===== config.mk =====
export PLATFORM = asap7
export DESIGN_NAME = md_sequencer
export DESIGN_NICKNAME = d
export VERILOG_FILES = /design/src/rtl/md_sequencer.sv
export SDC_FILE = /design/constraint.sdc
export NUM_CORES = 1
export LEC_CHECK = 0
export BUFFER_PORTS_ARGS = -buffer_cell BUFx2_ASAP7_75t_R
export CORE_MARGIN = 1
export CORE_UTILIZATION = 54
export CORNER = WC
export DETAILED_ROUTE_END_ITERATION = 10
export PLACE_DENSITY = 0.87
export SLEW_MARGIN = 20
export SYNTH_ARGS = -nofsm -noshare
export SYNTH_HDL_FRONTEND = slang
export SYNTH_SLANG_ARGS = --single-unit

===== constraint.sdc =====
# times in ps, capacitances in fF
create_clock -name clk -period 936 [get_ports clk]
set_clock_uncertainty 20 [all_clocks]
set_input_delay 93.6 -clock clk [delete_from_list [all_inputs] [get_ports clk]]
set_output_delay 93.6 -clock clk [all_outputs]
set_load 5 [all_outputs]

===== src/rtl/md_sequencer.sv =====
// HI/LO owner and multiply/divide issue sequencer for the 5-stage CPU.
// Accepts MD ops from decode, pulses the shared units, commits results and drives decode stalls.
module md_sequencer #(
  parameter int WATCHDOG = 64
) (
  input  logic        clk,
  input  logic        resetn,
  input  logic        de_md_valid,
  input  logic [2:0]  de_md_op,
  input  logic [31:0] de_md_src1,
  input  logic [31:0] de_md_src2,
  input  logic        de_mf_req,
  input  logic        de_mf_sel,
  input  logic        exe_cancel,
  output logic        md_stall,
  output logic        mul_en,
  output logic        div_en,
  output logic        md_signed,
  output logic [31:0] md_x,
  output logic [31:0] md_y,
  input  logic        mul_complete,
  input  logic        div_complete,
  input  logic [63:0] mul_result,
  input  logic [63:0] div_result,
  output logic [31:0] hi,
  output logic [31:0] lo,
  output logic [31:0] mf_data,
  output logic        md_timeout
);

  localparam int CW = $clog2(WATCHDOG + 1);

  typedef enum logic [1:0] {
    IDLE,
    ISSUE,
    WAIT
  } state_t;

  state_t        state;
  state_t        state_nxt;
  logic [CW-1:0] wait_cnt;
  logic          kind_div;
  logic          match_complete;
  logic [63:0]   done_result;
  logic          acc;
  logic          div_zero;
  logic          start;
  logic          timeout_hit;

  // Both units pack their result as {hi, lo}, so one mux feeds commit and bypass.
  assign match_complete = (state == WAIT) & (kind_div ? div_complete : mul_complete);
  assign done_result    = kind_div ? div_result : mul_result;
  assign timeout_hit    = (state == WAIT) & ~match_complete & (wait_cnt == CW'(WATCHDOG - 1));

  assign acc      = de_md_valid & ~exe_cancel & ~md_stall & (de_md_op <= 3'b101);
  assign div_zero = de_md_op[1] & (de_md_src2 == 32'd0);
  assign start    = acc & ~de_md_op[2] & ~div_zero;

  assign mf_data = match_complete ? (de_mf_sel ? done_result[63:32] : done_result[31:0])
                                  : (de_mf_sel ? hi : lo);

  always_ff @(posedge clk) begin
    if (!resetn) state <= IDLE;
    else         state <= state_nxt;
  end

  always_comb begin
    state_nxt = state;
    md_stall  = (de_md_valid | de_mf_req) &
                ((state == ISSUE) | ((state == WAIT) & ~match_complete));
    case (state)
      IDLE:  if (start) state_nxt = ISSUE;
      ISSUE: state_nxt = WAIT;
      WAIT: begin
        // A new op in decode may be accepted on the very cycle the old one completes.
        if (match_complete)   state_nxt = start ? ISSUE : IDLE;
        else if (timeout_hit) state_nxt = IDLE;
      end
      default: state_nxt = IDLE;
    endcase
  end

  always_ff @(posedge clk) begin
    if (!resetn) begin
      mul_en     <= 1'b0;
      div_en     <= 1'b0;
      md_signed  <= 1'b0;
      md_x       <= 32'd0;
      md_y       <= 32'd0;
      kind_div   <= 1'b0;
      wait_cnt   <= '0;
      md_timeout <= 1'b0;
      hi         <= 32'd0;
      lo         <= 32'd0;
    end else begin
      mul_en <= start & ~de_md_op[1];
      div_en <= start &  de_md_op[1];
      if (start) begin
        md_x      <= de_md_src1;
        md_y      <= de_md_src2;
        md_signed <= ~de_md_op[0];
        kind_div  <= de_md_op[1];
      end
      if (state == ISSUE)
        wait_cnt <= '0;
      else if ((state == WAIT) & ~match_complete)
        wait_cnt <= wait_cnt + 1'b1;
      if (timeout_hit)
        md_timeout <= 1'b1;
      if (match_complete) begin
        hi <= done_result[63:32];
        lo <= done_result[31:0];
      end
      // MTHI/MTLO are written last so they override a same-cycle commit to their register.
      if (acc & (de_md_op == 3'b100)) hi <= de_md_src1;
      if (acc & (de_md_op == 3'b101)) lo <= de_md_src1;
    end
  end

endmodule


After elaboration in Yosys (flattened, before gate mapping):

Index checks and enable logic that the tools add are counted.

* output and inout port bits: 165
* register bits: 142

* bitwise logic cells: 24
* reductions and logical operators: 6
* multiplexer cells: 14
* add/subtract/negate cells: 1
* order comparisons: 1
* equal/unequal tests: 7

Operators by type and width (count)
* 32-bit 2-to-1 mux: 7
* 64-bit 2-to-1 mux: 1
* 32-bit logical NOT: 1
* 1-bit AND: 14
* 1-bit inverter: 8
* 7-bit by 1-bit adder with 7-bit output, second input constant: 1
* 7-bit by 6-bit == test with 1-bit output, second input constant: 1
* 3-bit == test, second input constant: 2
* 2-bit 2-to-1 mux: 3
* 2-bit case mux with 3 select lines: 1
* 2-bit nonzero test: 2
* 3-bit <= comparator, second input constant: 1
* 3-bit inequality test, second input constant: 1
* 2-bit by 1-bit == test with 1-bit output, second input constant: 1
* 2-bit == test, second input constant: 1
* 2-bit logical NOT: 1
* 1-bit 2-to-1 mux: 2
* 2-bit inequality test, second input constant: 1
* 1-bit OR: 2
* 2-bit AND reduction: 1
* 2-bit OR reduction: 1

Longest topological paths before layout:

Gate-level depths: netlist of run 1.

* depth after elaboration: 14
* gate-level depth with buffers: 8
* mapped depth without buffers: 6

Worst setup path before layout of run 1:

Ideal clock, no wire load.

* path kind: input port to output port
* start point: in mul_complete
* end point: out mf_data[25]
* stages on the path: 8
* required time: 822.4 ps
* buffers on the path: 2
* slack: 400.6 ps
* arrival time: 421.8 ps
* path through: AND2x2 -> AO21x1 -> BUFx2 -> BUFx2 -> AND4x1 -> AO21x1 -> NOR2x1 -> AO21x1

* longest elaborated chain between the ends: 3

Ends and longest elaborated chain
* start, declared: RTL line 21 `input logic mul_complete,`
* 1-bit 2-to-1 mux: RTL line 51 `assign match_complete = (state == WAIT) & (kind_div ? div_complete : mul_complete);`
* 1-bit AND: RTL line 51
* 32-bit 2-to-1 mux: RTL line 59 `assign mf_data = match_complete ? (de_mf_sel ? done_result[63:32] : done_result[31:0])`
* end, declared: RTL line 27 `output logic [31:0] mf_data,`

Every way passes these cells.

Worst setup path after layout of run 1:

* start point: reg kind_div
* end point: out mf_data[9]

* longest elaborated chain between the ends: 3
* elaborated cells between the ends (all ways): 5

Ends and longest elaborated chain
* start, declared: RTL line 42 `logic kind_div;`
* start signal, assigned: RTL line 102 `kind_div <= de_md_op[1];`
* 64-bit 2-to-1 mux / 1-bit 2-to-1 mux (equally long branches): RTL line 52, 51
* 32-bit 2-to-1 mux / 1-bit AND (equally long branches): RTL line 59, 51
* 32-bit 2-to-1 mux (*): RTL line 59

Mark *: on every way between the ends. The rest lies on a longest branch, timed or not.

==> summary.txt, run 1 <==
Worst setup path
  – CP cell instances: AND2x2 -> AO21x2 -> NAND2x1 -> BUFx6f -> AO21x1 -> NOR2x1 -> AO21x1 -> BUFx2
  – Slowest cell on crit path: DFFHQNx3
  – Flop2flop setup slack: 267 ps
  – Crit end category: primary output
  – Crit start category: register
  – CP max FO: 50
  – FF-to-FF path depth: 8
  – CP bufs+invs: 2
  – CP dominant cell by count: AO21x1
  – CP Data Required Time: 822 ps
  – Worst EP arrival: 760 ps
  – Worst path max stage delay: 165 ps
  – Setup CP Type: register to primary output
  – Kind of cell adding the most delay to the critical path: simple AND/OR/NAND/NOR gates
  – Cell depth of the worst setup path: 8

Yosys
  – Sequential area share after synthesis: 0.360
  – Ranking of synthesized cells by area: DFFHQNx1, AND2x2, AO21x1
  – Yosys reg bits: 142
  – Synth top area share: 0.360
  – Syn avg cell area: 0.116 um2
  – Netlist cell types: 25
  – Synth area leader: DFFHQNx1
  – Post-Syn Nets: 1,199
  – Mapped Cells: 996
  – Synth warnings: 1
  – Cell area after synthesis: 115 um2

Floorplanning
  – Row cnt: 53
  – Die width: 16.6 um
  – Vert. Die Dim: 16.6 um
  – Core Box Area: 208 um2
  – I/O pin count: 368
  – Initial Utilization: 0.554
  – Full die area: 276 um2

Detailed routing
  – Routed WL: 3310 um
  – Pre-antenna DRT Iters: 4
  – Final ANT Viol Nets: 0
  – Initial DRC Count: 143
  – Wire per inst: 2.20 um
  – DRC errors left: 0
  – Vias per cell: 7.06
  – Via count: 10,600

Power and ir drop
  – Pwr/cell area: 2430 nW/um2
  – Worst VDD drop: 1.44 mV
  – Leakage: 2320 nW
  – Overall power after layout: 0.372 mW

STA
  – Final period util: 0.934
  – Unrepaired setup endpoints after global routing: false
  – TNS Setup: 0 ps
  – # setup viols final: 0
  – Max-slew violations: 0
  – Max frequency: 1140 MHz
  – Final hold vios: 0
  – Max-slew headroom: 0.213
  – Final min period: 874 ps
  – Worst hold slack: 9.16 ps
  – Worst-Margin Slew: 252 ps

Layout
  – Ant diodes: 0
  – Fraction of layout cells with a size suffix above 1: 0.546
  – Final #Nets: 1,589
  – Utilization after layout: 0.735
  – Synth-to-Final Area Change: 32.7%

Hold path
  – Min-Delay Path Class: primary input to register
  – Worst hold path depth: 3

Clock network
  – CTS Root Cell: BUFx4
  – Total CTS buffers: 17
  – # resized after CTS: 0
  – Worst-Skew Late Latency: 124 ps
  – CTS sink cnt: 142
  – Longest Clk Path Bufs: 2
  – Post-CTS Setup Inserts: 0
  – CTS tree: built
  – H-tree Lvls: 4
  – Clock-pin slew on the worst setup and hold paths: 25 ps

Global routing
  – Pin count of the biggest net entering global routing: 68
  – Vias in the first global route: 9,892
  – First-pass GRT wire length: 5090 um
  – All-Layer GR Usage: 0.143
  – Grt total ovfl: 0

Placed design
  – Final HPWL DP: 2400 um
  – RD Place Congestion: 0.592
  – # port buffers: 367

Job
  – Max-cap viol count: 0

Outcome
  – Status: finished, final reports clean
-- cells by family after synthesis --
logic type             synth area share
AOI/OAI and AO/OA                 0.279
DFF                               0.360
and+or+nand+nor                   0.258
buffers and inverters             0.103
-- worst paths after layout --
check,startpoint,endpoint
min,de_md_src2[27],md_y[27]$_SDFFE_PN0P_
max reg2reg,state[1]$_SDFFE_PN0P_,hi[19]$_SDFFE_PN0P_
min reg2reg,wait_cnt[5]$_SDFFE_PP0P_,wait_cnt[5]$_SDFFE_PP0P_
max,kind_div$_SDFFE_PN0P_,mf_data[9]
-- state kept, by name (all words and copies together), names as in the netlist --
register,flops
md_timeout,1
md_x,32
lo,32
hi,32
wait_cnt,7
kind_div,1
mul_en,1
md_y,32
md_signed,1
div_en,1
state,2
-- layer usage --
metal,track usage,routed length (um)
M7,0,0
M6,0,0
M5,0.0559,224
M4,0.0670,506
M3,0.270,1470
M2,0.308,1110
-- Yosys cell counts --
cell type	instances
AND4x1	32
NOR2x1	65
OA21x2	101
AO21x1	131
OR5x1	4
BUFx6f	1
BUFx4f	1
AO211x2	1
BUFx3	6
OR2x2	2
NAND2x1	72
OR3x1	3
BUFx2	68
AND2x2	136
INVx1	141
AND4x2	1
AOI211x1	1
OR4x1	9
AOI21x1	2
AND3x1	7
AO22x2	40
OAI21x1	2
OA211x2	1
AO22x1	27
DFFHQNx1	142
-- cell usage in the layout (no fill, tap or decap), types with 7 or more instances in the layout --
cell type and instances:
BUFx2 437, AND2x2 136, AND4x1 32, AO21x1 130
AO22x1 27, NOR2x1 65, BUFx10 18, DFFHQNx1 141
AND3x1 7, INVx1 140, AO22x2 40, OR4x1 9
NAND2x1 72, OA21x2 101
-- cell type report --
class / count / area, um2
Tap cell: 106 / 3.09
Fill cell: 1050 / 55.1
Timing Repair Buffer: 447 / 33.2
Multi-Input combinational cell: 637 / 61.8
Clock inverter: 8 / 1.75
Inverter: 141 / 6.21
Clock buffer: 24 / 5.23
Sequential cell: 142 / 41.4
-- per-stage QoR --
| step | std cells | instance area [um2] | setup WS (ps) |
|---|---|---|---|
| after floorplan | 996 | 115 | 401 |
| after global placement | 1406 | 141 | 221 |
| after detailed placement | 1406 | 141 | 215 |
| after CTS | 1504 | 152 | 81.9 |
| after global routing | 1505 | 153 | 40.6 |
| final | 1505 | 153 | 62.1 |
-- repair_timing --
| item | in CTS | in global routing |
|---|---|---|
| hold endpoints to repair | 67 | 0 |
| setup endpoints to repair | 0 | 0 |
| hold buffers | 66 | 0 |
-- worst min-delay path: stages --
cell	delay, ps
BUFx2	23
BUFx2	28
AO22x2	31
-- report_power, final --
part	total, mW	switching, mW	internal (mW)	leakage [nW]
Combinational	0.0637	0.0324	0.0295	1830
Clock	0.159	0.0615	0.0976	125
Sequential	0.149	0.00146	0.147	363
(Power assumes the default switching activity.)
==> run 2: changes to the inputs <==
- CORE_ASPECT_RATIO: unset -> 1.2
- PLACE_DENSITY: 0.87 -> 0.86
==> summary.txt, run 2 (synthesis gave the netlist of run 1 again) <==
Layout
  – Commonest cells after routing, fill and taps aside: BUFx2, DFFHQNx1, INVx1
  – Post-route cell area: 153 um2 (+0.16%)
  – Final #Nets: 1,592 (+0.19%)
  – Most common cell after layout, fill and taps aside: BUFx2
  – Ant diodes: 0 (unchanged)
  – Fraction of layout cells with a size suffix above 1: 0.547 (+0.000971)
  – Synth-to-Final Area Change: 32.9%

Floorplanning
  – Vert. Die Dim: 18.0 um (+8.4%)
  – Row cnt: 58 (+9.4%)
  – Die width: 15.3 um (-7.7%)
  – I/O pin count: 368 (unchanged)
  – Initial Utilization: 0.554 (about the same)
  – Full die area: 276 um2 (about the same)
  – Core Box Area: 208 um2 (about the same)

Detailed routing
  – DRC errors left: 0 (unchanged)
  – Pre-antenna DRT Iters: 4 (unchanged)
  – Final ANT Viol Nets: 0 (unchanged)
  – Vias per cell: 6.87 (-2.6%)
  – Routed WL: 3280 um (-0.73%)
  – Initial DRC Count: 230 (+61%)
  – Wire per inst: 2.16 um (-1.6%)
  – Via count: 10,400 (-1.8%)

STA
  – Max frequency: 1150 MHz (+0.46%)
  – Final period util: 0.929 (-0.00428)
  – # setup viols final: 0 (unchanged)
  – Worst-Margin Slew: 296 ps (+44.8 ps)
  – Max-slew violations: 0 (unchanged)
  – Final min period: 870 ps (-4.01 ps)
  – Unrepaired setup endpoints after global routing: false
  – TNS Setup: 0 ps (unchanged)
  – Final hold vios: 0 (unchanged)
  – Max-slew headroom: 0.0736 (-0.140)

Clock network
  – CTS sink cnt: 142 (unchanged)
  – CTS Root Cell: BUFx4
  – Worst-Skew Late Latency: 124 ps (about the same)
  – Longest Clk Path Bufs: 2 (unchanged)
  – Post-CTS Setup Inserts: 0 (unchanged)
  – H-tree Lvls: 4 (unchanged)
  – Clock-pin slew on the worst setup and hold paths: 27 ps (+2 ps)
  – CTS tree: built
  – Total CTS buffers: 17 (unchanged)

Worst setup path
  – CP cell instances: INVx1 -> AND2x2 -> BUFx2 -> AND4x1 -> AO21x1 -> NOR2x1 -> AO21x1 -> BUFx2
  – Worst path max stage delay: 143 ps (-23 ps)
  – Flop2flop setup slack: 259 ps (-7 ps)
  – Kind of cell adding the most delay to the critical path: buffers and inverters
  – R2R Path Start: kind_div$_SDFFE_PN0P_
  – Slowest cell on crit path: BUFx2
  – RR Endpoint: hi[24]$_SDFFE_PN0P_
  – Worst EP arrival: 756 ps (-4 ps)
  – FF-to-FF path depth: 8 (unchanged)
  – CP Data Required Time: 822 ps (about the same)
  – CP max FO: 39 (-22%)
  – Setup CP Type: register to primary output
  – Crit end category: primary output
  – CP bufs+invs: 3 (+1)
  – Crit start category: register

Global routing
  – Vias in the first global route: 9,850 (-0.42%)
  – First-pass GRT wire length: 4920 um (-3.2%)
  – Grt total ovfl: 0 (unchanged)
  – Pin count of the biggest net entering global routing: 68 (unchanged)
  – All-Layer GR Usage: 0.140 (-0.00231)

Hold path
  – Hold Crit Start: de_md_src2[7]
  – Min-Delay Path Class: primary input to register
  – Worst hold path depth: 3 (unchanged)
  – Hold EP: md_y[7]$_SDFFE_PN0P_

Placed design
  – RD Place Congestion: 0.584 (-1.4%)
  – Dpl cell area: 141 um2 (+0.17%)
  – Final HPWL DP: 2390 um (-0.37%)
  – # port buffers: 367 (unchanged)

Power and ir drop
  – Leakage: 2280 nW (-1.3%)
  – Pwr/cell area: 2280 nW/um2 (-6.2%)
  – Worst VDD drop: 1.56 mV (+8.5%)

Outcome
  – Status: finished, final reports clean

Job
  – Max-cap viol count: 0 (unchanged)
[run 2: routing by layer]
| layer | up-vias | wire (um) | global-route usage |
|---|---|---|---|
| M6 | 0 | 0 | 0 |
| M1 | 4050 | - | - |
| M2 | 5275 | 1090 | 0.295 |
| M4 | 247 | 426 | 0.0487 |
| M3 | 864 | 1540 | 0.283 |
| M7 | - | 0 | 0 |
| M5 | 0 | 236 | 0.0612 |
[run 2: power breakdown]
| part | switching [mW] | internal [mW] |
|---|---|---|
| Sequential | 0.00127 | 0.147 |
| Clock | 0.0681 | 0.0687 |
| Combinational | 0.0324 | 0.0295 |
[run 2: tightest hold or removal path, stage by stage]
cell and delay (ps):
BUFx2 23, BUFx2 27, AO22x1 31
[run 2: repair_timing]
action / in CTS / in global routing
hold endpoints to repair: 67 / 0
gates resized for setup: 0 / 0
hold buffers: 66 / 0
endpoints found under the setup margin: 0 / 0
[run 2: cell type report]
cell class                 count  area [um2]
tap                          116        3.38
inverter                     141        6.21
timing repair buffer         450        33.2
multi-input combinational    637        61.8
clock inverter                15        3.54
fill                        1079        55.0
sequential                   142        41.4
clock buffer                  17        3.37
[run 2: worst max-delay path by stage]
| stage | cells after the start | to | startpoint |
|---|---|---|---|
| global placement | 9 | mf_data[15] | kind_div$_SDFFE_PN0P_ |
| finish | 8 | mf_data[15] | state[1]$_SDFFE_PN0P_ |
| floorplan | 8 | mf_data[25] | mul_complete |
| CTS | 9 | mf_data[5] | kind_div$_SDFFE_PN0P_ |
| detailed placement | 9 | mf_data[5] | kind_div$_SDFFE_PN0P_ |
| global route | 9 | mf_data[14] | kind_div$_SDFFE_PN0P_ |
[run 2: metrics by stage]
step | worst slack (ps) | hold slack (ps) | power, mW | std cells | utilization
after global routing | 32.0 | 1.94 | 0.357 | 1518 | 0.736
final | 66.1 | 9.27 | 0.349 | 1518 | 0.736
after CTS | 59.8 | 4.34 | 0.350 | 1516 | 0.734
after detailed placement | 195 | 57.8 | 0.213 | 1418 | 0.677
after floorplan | 401 | 55.1 | 0.192 | 996 | -
after global placement | 202 | 56.9 | 0.212 | 1418 | 0.677
